[src/rtl/b8_fetch_arb_pkg.sv]
// Shared types and constants for the instruction-fetch port arbiter.
// Combinational only; no latency and no backpressure of its own.
package b8_fetch_arb_pkg;

    typedef enum logic [1:0] {
        IDLE  = 2'd0,
        BUSY  = 2'd1,
        DRAIN = 2'd2
    } state_t;

    localparam logic WAY0 = 1'b0;
    localparam logic WAY1 = 1'b1;

    localparam int ADDR_W_DFLT = 32;
    localparam int DATA_W_DFLT = 32;

endpackage

[src/rtl/rr_arbiter2.sv]
// Two-requester round-robin pick: the way that did not win last time wins a tie.
// Purely combinational (zero latency); it never stalls a requester.
module rr_arbiter2
    import b8_fetch_arb_pkg::*;
(
    input  logic [1:0] req,
    input  logic       last_grant,
    output logic       valid,
    output logic       winner
);

    assign valid  = |req;
    assign winner = (req == 2'b11) ? ~last_grant : (req[1] ? WAY1 : WAY0);

endmodule

[src/rtl/inst_fetch_arbiter.sv]
// Shares one instruction-memory fetch port between two fetch ways, round-robin.
// Request reaches memory one edge after it is sampled; dataOk returned in the memory response cycle.
// One transaction outstanding; other requester holds its request until granted and completed.
module inst_fetch_arbiter
    import b8_fetch_arb_pkg::*;
#(
    parameter int ADDR_W = ADDR_W_DFLT,
    parameter int DATA_W = DATA_W_DFLT
)
(
    input  logic              clk,
    input  logic              reset_n,
    input  logic              way0_request_i,
    input  logic [ADDR_W-1:0] way0_instAddr_i,
    input  logic              way0_flush_i,
    output logic              way0_dataOk_o,
    output logic [DATA_W-1:0] way0_inst_o,
    input  logic              way1_request_i,
    input  logic [ADDR_W-1:0] way1_instAddr_i,
    input  logic              way1_flush_i,
    output logic              way1_dataOk_o,
    output logic [DATA_W-1:0] way1_inst_o,
    output logic              mem_request_o,
    output logic [ADDR_W-1:0] mem_instAddr_o,
    input  logic              mem_dataOk_i,
    input  logic [DATA_W-1:0] mem_inst_i,
    output logic              busy_o
);

    state_t            state_q, state_d;
    logic              grant_q, grant_d;
    logic              last_grant_q, last_grant_d;
    logic              mem_req_d;
    logic [ADDR_W-1:0] addr_d;
    logic [1:0]        req_vec;
    logic              pick_vld, pick_way;
    logic              flush_gnt, done, deliver;

    assign flush_gnt = (grant_q == WAY1) ? way1_flush_i : way0_flush_i;
    assign done      = (state_q != IDLE) && mem_dataOk_i;
    assign deliver   = (state_q == BUSY) && mem_dataOk_i && !flush_gnt;

    // The completing way still holds its request this cycle; mask it so it is not refetched.
    always_comb begin
        req_vec = {way1_request_i, way0_request_i};
        if (deliver) begin
            req_vec[grant_q] = 1'b0;
        end
    end

    rr_arbiter2 u_rr (
        .req        (req_vec),
        .last_grant (last_grant_q),
        .valid      (pick_vld),
        .winner     (pick_way)
    );

    always_comb begin
        state_d      = state_q;
        grant_d      = grant_q;
        last_grant_d = last_grant_q;
        mem_req_d    = mem_request_o;
        addr_d       = mem_instAddr_o;
        if (state_q == IDLE || done) begin
            if (pick_vld) begin
                state_d      = BUSY;
                grant_d      = pick_way;
                last_grant_d = pick_way;
                mem_req_d    = 1'b1;
                addr_d       = (pick_way == WAY1) ? way1_instAddr_i : way0_instAddr_i;
            end else begin
                state_d   = IDLE;
                mem_req_d = 1'b0;
            end
        end else if (state_q == BUSY && flush_gnt) begin
            // Memory must still see the request held; only the response is dropped.
            state_d = DRAIN;
        end
    end

    always_ff @(posedge clk or negedge reset_n) begin
        if (!reset_n) begin
            state_q        <= IDLE;
            grant_q        <= WAY0;
            last_grant_q   <= WAY1;
            mem_request_o  <= 1'b0;
            mem_instAddr_o <= '0;
        end else begin
            state_q        <= state_d;
            grant_q        <= grant_d;
            last_grant_q   <= last_grant_d;
            mem_request_o  <= mem_req_d;
            mem_instAddr_o <= addr_d;
        end
    end

    assign way0_dataOk_o = deliver && (grant_q == WAY0);
    assign way1_dataOk_o = deliver && (grant_q == WAY1);
    assign way0_inst_o   = way0_dataOk_o ? mem_inst_i : '0;
    assign way1_inst_o   = way1_dataOk_o ? mem_inst_i : '0;
    assign busy_o        = (state_q != IDLE);

endmodule

[config.mk]
export PLATFORM = asap7
export DESIGN_NAME = inst_fetch_arbiter
export DESIGN_NICKNAME = d
export VERILOG_FILES = /design/src/rtl/b8_fetch_arb_pkg.sv /design/src/rtl/rr_arbiter2.sv /design/src/rtl/inst_fetch_arbiter.sv
export SDC_FILE = /design/constraint.sdc
export NUM_CORES = 1
export LEC_CHECK = 0
export BUFFER_PORTS_ARGS = -buffer_cell BUFx2_ASAP7_75t_R
export CAP_MARGIN = 20
export CELL_PAD_IN_SITES_DETAIL_PLACEMENT = 1
export CELL_PAD_IN_SITES_GLOBAL_PLACEMENT = 1
export CORE_ASPECT_RATIO = 0.9
export CORE_MARGIN = 1.5
export CORE_UTILIZATION = 28
export CORNER = TC
export DETAILED_ROUTE_END_ITERATION = 10
export PLACE_DENSITY_LB_ADDON = 0.1
export SLEW_MARGIN = 20
export SYNTH_ARGS = -nofsm -noshare
export SYNTH_HDL_FRONTEND = slang
export SYNTH_SLANG_ARGS = --single-unit
[constraint.sdc]
# times in ps, capacitances in fF
create_clock -name clk -period 299 [get_ports clk]
set_input_delay 44.85 -clock clk [delete_from_list [all_inputs] [get_ports clk]]
set_output_delay 44.85 -clock clk [all_outputs]
set_load 1 [all_outputs]
==> results.yml, run 1 <==
cts:
  htreeDepth: 2
  cts.path.max_buffers: 2
  numCtsBuffers: 5
  clock_latency_ps: 56
  clk_pin_slew_ps: 23
  cts_tree: "built"
  clkSinkCount: 37
  cts_root_buf: "BUFx4"
hold_path:
  worstHoldStart: "mem_dataOk_i"
  worstHoldPathType: "input pin to flip-flop"
placed_design:
  dp_hpwl_um: 1040
  gp_congestion: 0.519
  place_area_sq_um: 55.3
  pre_cts_ws_ps: 6.97
  port_buffers: 202
pwr:
  ir_drop_mv: 2.81
  p_per_area_nw_per_um2: 10800
  cellLeakagePower_nw: 70.6
critical_path:
  required_ps: 254
  reg2reg_slack_ps: -6
  reg2reg_from: "state_q[0]$_DFFE_PN0P_"
  crit_start: "state_q[1]$_DFFE_PN0P_"
  worstSetupPathType: "flip-flop to output pin"
  cp_max_fo: 16
  crit_slowest_cell: "DFFASRHQNx1"
  crit_path_max_incr_delay_ps: 66
  path_buf_inv: 4
  end_kind: "output pin"
  start_kind: "flip-flop"
  cp_top_family: "buffers and inverters"
  arrival_ps: 283
  path_cells: "INVx1, OR5x1, INVx2, BUFx6f, AND2x2, BUFx2"
route:
  postRouteAntennaNets: 0
  vias: 3712
  detailedRoute.firstIterationViolations: 36
  wl_um: 1430
  wl_per_cell_um: 2.23
  drc: 0
  vias_per_cell: 5.81
  first_pass_iters: 4
sta:
  max_slew_margin_pct: 63.5
  fin_ws_ps: -28.4
  final_max_slew_viol_count: 0
  final-setup-viol-count: 80
  fin_skew_ps: 2.68
  period_needed_ps: 327
  period_share_pct: 109
  tightest_slew_ps: 117
  fmax_mhz: 3050
  rsz0062_at_grt: "true"
  hold_viol: 0
synth:
  yosys-top-cells-area: "DFFASRHQNx1, AND2x2, AOI22x1, AOI21x1, NAND2x1"
  netlist_area_sq_um: 37.2
  synth_top_area_share_pct: 37.7
  netlist_instances: 280
  ys_ff_latch: 37
  synthDistinctLibCells: 22
  postSynthAreaPerCell_sq_um: 0.133
  synth-seq-area-share_pct: 37.7
  yosys_warnings: 1
  synth_area_leader_cell: "DFFASRHQNx1"
floorplanning:
  design.core.area_sq_um: 131
  fp.dieH_um: 13.9
  pin_count: 203
  fp.dieW_um: 15.1
  start_util_pct: 28.4
  rows: 40
  die_area_sq_um: 211
finish:
  design_area_sq_um: 67.6
  antenna_cells: 0
  layout-drive-gt1-share_pct: 60.8
  area_growth_pct: 82.0
  final_cell_mix: "BUFx2, BUFx6f, INVx1, DFFASRHQNx1, TIEHIx1"
  final_common_cell: "BUFx2"
  nets: 661
grt:
  grt_pass1_wl_um: 2000
  grtUsageTotal_pct: 7.55
  grt_max_degree: 34
  grt_overflow: 0
  grt_pass1_vias: 3694
outcome:
  status: "finished with violations"
  violations: "setup timing"
flow_run:
  drv_cap: 0
## synthesized netlist by cell type
library cell,count
AOI22x1,32
BUFx6f,4
AND2x2,65
DFFASRHQNx1,37
OR5x1,1
OAI21x1,2
OA21x2,2
AND5x1,1
NOR2x1,2
OA22x2,1
AOI211x1,1
AO21x1,3
NOR2x2,1
TIEHIx1,1
INVx1,40
BUFx2,12
NAND2x1,37
INVx2,1
AO211x2,1
BUFx12f,2
AOI21x1,32
BUFx3,2
## worst paths after layout
path                                                       end  cells after the start
worst max-delay path                           way0_inst_o[29]                      6
worst min-delay path                    state_q[1]$_DFFE_PN0P_                      2
worst max register to register  mem_instAddr_o[23]$_DFFE_PN0P_                     10
worst min register to register  mem_instAddr_o[21]$_DFFE_PN0P_                      1
max in group asynchronous       mem_instAddr_o[10]$_DFFE_PN0P_                      3
min in group asynchronous       mem_instAddr_o[12]$_DFFE_PN0P_                      2
## metal layers
layer / vias to the layer above / global-route usage [%] / wire length [um]
M7: - / 0 / 0
M6: 0 / 0 / 0
M5: 0 / 4.78 / 153
M4: 163 / 3.92 / 136
M3: 264 / 15.0 / 646
M2: 1874 / 13.6 / 488
M1: 1411 / - / -
## state kept, by name, summed over array words and instances, names as in the netlist
name            cells
grant_q             1
last_grant_q        1
mem_request_o       1
state_q             2
mem_instAddr_o     32
## power by group
group / total [mW] / internal, mW / leakage (nW) / switching (mW)
clock network: 0.0975 / 0.0444 / 1.01 / 0.0531
logic: 0.397 / 0.216 / 62.8 / 0.180
registers: 0.234 / 0.199 / 6.77 / 0.0350
total: 0.728 / 0.460 / 70.6 / 0.268
## area by class of cell
| cell class | instances | area (sq um) |
|---|---|---|
| fillers | 947 | 63.0 |
| multi-input cells | 181 | 21.5 |
| inverters | 41 | 1.82 |
| clock inverters | 2 | 0.160 |
| clock buffers | 6 | 0.685 |
| well taps | 80 | 2.33 |
| tie cells | 37 | 1.62 |
| flip-flops and latches | 37 | 14.0 |
| repair buffers | 255 | 25.5 |
## through the flow
step / setup TNS, ps / std cells / utilization, % / total power [mW] / hold slack (ps)
final: -1328 / 639 / 51.8 / 0.728 / 7.36
after detailed placement: 0 / 592 / 42.3 / 0.535 / 56.9
after CTS: -1459 / 611 / 47.8 / 0.663 / 1.58
after global placement: 0 / 592 / 42.3 / 0.532 / 56.9
after floorplan: 0 / 316 / - / 0.423 / 18.2
after global routing: -2050 / 639 / 51.8 / 0.760 / 5.39
## cell families after synthesis
kind of cell	share of synthesized area (%)
AO/OA/AOI/OAI	26.0
other	0.118
buffers and inverters	10.7
AND/OR/NAND/NOR	25.5
flip-flops	37.7
## what timing repair did
action | CTS | global route
resized for setup | 122 | 51
gates cloned | 4 | 9
setup buffers | 7 | 22
setup endpoints to repair | 66 | 100
hold buffers | 0 | 1
hold endpoints to repair | 0 | 1
pin swaps | 38 | 23
(Power assumes the default switching activity.)
==> run 2: changes to the inputs <==
- SKIP_CTS_REPAIR_TIMING: default -> 1
==> results.yml, run 2 (same netlist as run 1, synthesis figures left out) <==
outcome:
  status: "finished with violations"
  violations: "setup timing"
route:
  vias_per_cell: 5.80
  wl_um: 1360
  wl_per_cell_um: 2.18
  postRouteAntennaNets: 0
  vias: 3608
  detailedRoute.firstIterationViolations: 66
  first_pass_iters: 4
  drc: 0
sta:
  rsz0062_at_grt: "true"
  tightest_slew_ps: 116
  period_needed_ps: 334
  tns_ps: -1832
  hold_viol: 0
  final-setup-viol-count: 87
  fin_skew_ps: 3.30
  fin_ws_ps: -34.8
  max_slew_margin_pct: 63.7
  final_max_slew_viol_count: 0
  timing.hold.ws_ps: 6.41
  fmax_mhz: 3000
  period_share_pct: 112
pwr:
  p_per_area_nw_per_um2: 10600
  power.total_uw: 681
  ir_drop_mv: 2.55
  cellLeakagePower_nw: 65.4
critical_path:
  reg2reg_from: "state_q[0]$_DFFE_PN0P_"
  cp_max_fo: 8
  crit_path_max_incr_delay_ps: 66
  required_ps: 254
  worst_r2r_path_depth: 7
  crit_slowest_cell: "DFFASRHQNx1"
  path_cells: "INVx1, OR5x1, INVx3, BUFx6f, AND2x2, BUFx2"
  worstSetupPathType: "flip-flop to output pin"
  start_kind: "flip-flop"
  timing.rr.end: "mem_instAddr_o[30]$_DFFE_PN0P_"
  end_kind: "output pin"
  path_buf_inv: 4
  arrival_ps: 289
  reg2reg_slack_ps: -12
  cp_top_family: "buffers and inverters"
placed_design:
  gp_congestion: 0.519
  dp_hpwl_um: 1040
  port_buffers: 202
  pre_cts_ws_ps: 6.97
  place_area_sq_um: 55.3
grt:
  grt_max_degree: 34
  grt_overflow: 0
  grtUsageTotal_pct: 6.98
  grt_pass1_wl_um: 1870
  grt_pass1_vias: 3513
finish:
  area_growth_pct: 72.5
  antenna_cells: 0
  layout-drive-gt1-share_pct: 58.7
  largest-register: "mem_instAddr_o"
  largest_register_ffs: 32
  fillCellCount: 943
  design_area_sq_um: 64.1
  nets: 644
  final_common_cell: "BUFx2"
  final_cell_mix: "BUFx2, BUFx3, BUFx6f, INVx1"
  top_regs: "mem_instAddr_o (32), state_q (2)"
cts:
  cts_tree: "built"
  numCtsBuffers: 5
  clkSinkCount: 37
  clk_pin_slew_ps: 23
  htreeDepth: 2
  clock_latency_ps: 57
  cts.path.max_buffers: 2
  cts_root_buf: "BUFx4"
hold_path:
  hold_path_depth: 2
  worstHoldStart: "mem_dataOk_i"
  worstHoldPathType: "input pin to flip-flop"
  holdPathEnd: "state_q[1]$_DFFE_PN0P_"
floorplanning:
  die_area_sq_um: 211
  fp.dieW_um: 15.1
  rows: 40
  fp.dieH_um: 13.9
  design.core.area_sq_um: 131
  pin_count: 203
  start_util_pct: 28.4
flow_run:
  drv_cap: 0
run 2: area by class of cell:
| type | count | area (sq um) | share of cell area [%] |
|---|---|---|---|
| Clock buffer | 6 | 0.685 | 1.07 |
| Clock inverter | 2 | 0.160 | 0.250 |
| Inverter | 41 | 1.82 | 2.84 |
| Multi-Input combinational cell | 181 | 21.1 | 32.9 |
| Sequential cell | 37 | 14.0 | 21.9 |
| Tap cell | 80 | 2.33 | 3.64 |
| Tie cell | 37 | 1.62 | 2.52 |
| Timing Repair Buffer | 238 | 22.4 | 34.9 |
run 2: worst max path at each step:
stage | startpoint | to | slack, ps | depth (start not counted)
5_1_grt | state_q[1]$_DFFE_PN0P_ | way0_inst_o[15] | -44 | 6
3_3_place_gp | mem_dataOk_i | mem_instAddr_o[12]$_DFFE_PN0P_ | 9 | 8
6_report | state_q[1]$_DFFE_PN0P_ | way0_inst_o[15] | -35 | 6
3_5_place_dp | mem_dataOk_i | mem_instAddr_o[15]$_DFFE_PN0P_ | 7 | 8
2_1_floorplan | state_q[0]$_DFFE_PN0P_ | mem_instAddr_o[0]$_DFFE_PN0P_ | 8 | 6
4_1_cts | state_q[1]$_DFFE_PN0P_ | way1_inst_o[26] | -57 | 5
run 2: report_power, final:
part	leakage, nW	switching, mW	total (mW)	internal, mW
Combinational	57.7	0.168	0.350	0.182
Sequential	6.77	0.0349	0.234	0.199
Clock	1.01	0.0526	0.0969	0.0444
run 2: layer usage:
layer,up-vias,global-route usage [%],routed length [um]
M7,-,0,0
M6,0,0,0
M5,0,4.66,147
M4,155,3.83,129
M3,260,13.3,618
M2,1816,12.8,463
M1,1377,-,-
run 2: metrics by stage:
stage | utilization (%) | std cells
after global placement | 42.3 | 592
after global routing | 49.1 | 622
after CTS | 43.0 | 600
final | 49.1 | 622
after floorplan | - | 316
after detailed placement | 42.3 | 592
==> run 3: changes to the inputs <==
- clock period: 299 -> 290 ps (I/O delays scaled with it)
==> results.yml, run 3 (same netlist as run 1, synthesis figures left out) <==
outcome:
  violations: "setup timing"
  status: "finished with violations"
critical_path:
  arrival_ps: 289
  crit_cells: 6
  worst_r2r_path_depth: 7
  start_kind: "flip-flop"
  crit_slowest_cell: "DFFASRHQNx1"
  path_buf_inv: 4
  cp_top_family: "buffers and inverters"
  worstSetupPathType: "flip-flop to output pin"
  path_cells: "INVx1, OR5x1, INVx2, BUFx6f, AND2x2, BUFx2"
  cp_max_fo: 16
  end_kind: "output pin"
  required_ps: 247
  crit_path_max_incr_delay_ps: 69
finish:
  fillCellCount: 957
  final_common_cell: "BUFx2"
  final_cell_mix: "BUFx2, BUFx6f, INVx1"
  area_growth_pct: 77.3
  antenna_cells: 0
  largest_register_ffs: 32
  layout-drive-gt1-share_pct: 59.6
  nets: 657
  fin_cells: 635
  largest-register: "mem_instAddr_o"
  top_regs: "mem_instAddr_o (32), state_q (2)"
cts:
  cts.path.max_buffers: 2
  clock_latency_ps: 57
  cts_tree: "built"
  numCtsBuffers: 5
  clk_pin_slew_ps: 23
  clkSinkCount: 37
  htreeDepth: 2
  cts_root_buf: "BUFx4"
sta:
  period_needed_ps: 332
  period_share_pct: 115
  final_max_slew_viol_count: 0
  final-setup-viol-count: 102
  tns_ps: -2938
  fmax_mhz: 3010
  max_slew_margin_pct: 64.7
  hold_viol: 0
  tightest_slew_ps: 113
  fin_ws_ps: -42.3
  fin_skew_ps: 3.56
  rsz0062_at_grt: "true"
placed_design:
  gp_congestion: 0.524
  dp_hpwl_um: 1030
  pre_cts_ws_ps: 4.97
  dpl.cell_count: 595
  port_buffers: 202
pwr:
  combPwrFrac_pct: 51.7
  seqPwrFrac_pct: 32.3
  p_switching_uw: 265
  power.total_uw: 745
  ir_drop_mv: 3.21
  clkPwrFrac_pct: 16.0
  cellLeakagePower_nw: 67.3
  swShare_pct: 35.5
  p_per_area_nw_per_um2: 11300
  power.internal_uw: 481
grt:
  grt_max_degree: 34
  grtUsageTotal_pct: 6.90
  grt_pass1_vias: 3551
  grt_pass1_wl_um: 1870
  grt_overflow: 0
route:
  drc: 0
  vias: 3647
  postRouteAntennaNets: 0
  wl_per_cell_um: 2.13
  wl_um: 1350
  vias_per_cell: 5.74
  first_pass_iters: 2
  detailedRoute.firstIterationViolations: 37
flow_run:
  drv_cap: 0
floorplanning:
  design.core.area_sq_um: 131
  pin_count: 203
  start_util_pct: 28.4
  fp.dieW_um: 15.1
  die_area_sq_um: 211
  fp.dieH_um: 13.9
  rows: 40
hold_path:
  worstHoldPathType: "input pin to flip-flop"
  hold_path_depth: 2
==> run 3: power groups by stage <==
stage / Sequential [mW] / Clock (mW) / Combinational [mW]
6_report: 0.241 / 0.119 / 0.385
5_1_grt: 0.244 / 0.126 / 0.408
4_1_cts: 0.241 / 0.122 / 0.316
3_5_place_dp: 0.245 / 0 / 0.315
3_3_place_gp: 0.245 / 0 / 0.313
2_1_floorplan: 0.242 / 0 / 0.194
==> run 3: area by class of cell <==
class	instances	area, sq um	share of cell area (%)
sequential	37	14.0	21.3
inverter	41	1.81	2.74
tap	80	2.33	3.54
tie	37	1.62	2.46
timing repair buffer	251	24.0	36.4
clock buffer	8	1.06	1.62
multi-input combinational	181	21.1	32.0
==> run 3: final timing paths <==
kind	from	endpoint	slack, ps
worst max-delay path	state_q[1]$_DFFE_PN0P_	way0_inst_o[7]	-42
worst min-delay path	mem_dataOk_i	state_q[1]$_DFFE_PN0P_	4
worst max register to register	state_q[1]$_DFFE_PN0P_	grant_q$_DFFE_PN0P_	-28
worst min register to register	mem_instAddr_o[29]$_DFFE_PN0P_	mem_instAddr_o[29]$_DFFE_PN0P_	56
max in group asynchronous	reset_n	mem_instAddr_o[3]$_DFFE_PN0P_	197
min in group asynchronous	reset_n	mem_instAddr_o[12]$_DFFE_PN0P_	12
==> run 3: worst reg2reg max path, stage by stage, from the launching register on <==
cell and delay, ps:
DFFASRHQNx1 69, INVx1 17, OR5x1 55, INVx2 21, BUFx3 21, OA22x2 38, BUFx4 52, AO21x1 28
==> run 3: through the flow <==
step / area [sq um] / hold WS (ps) / util [%]
floorplan: 38.7 / 16.8 / -
detailed placement: 55.9 / 57.1 / 42.8
finish: 65.9 / 4.02 / 50.4
global route: 65.9 / 1.48 / 50.4
global placement: 55.9 / 56.5 / 42.8
CTS: 57.0 / -1.99 / 43.6
==> run 3: layer usage <==
metal / GRT usage (%) / vias up / wire length (um)
M7: 0 / - / 0
M2: 13.0 / 1834 / 464
M6: 0 / 0 / 0
M3: 12.9 / 256 / 611
M5: 4.56 / 0 / 152
M4: 3.68 / 154 / 122
M1: - / 1403 / -
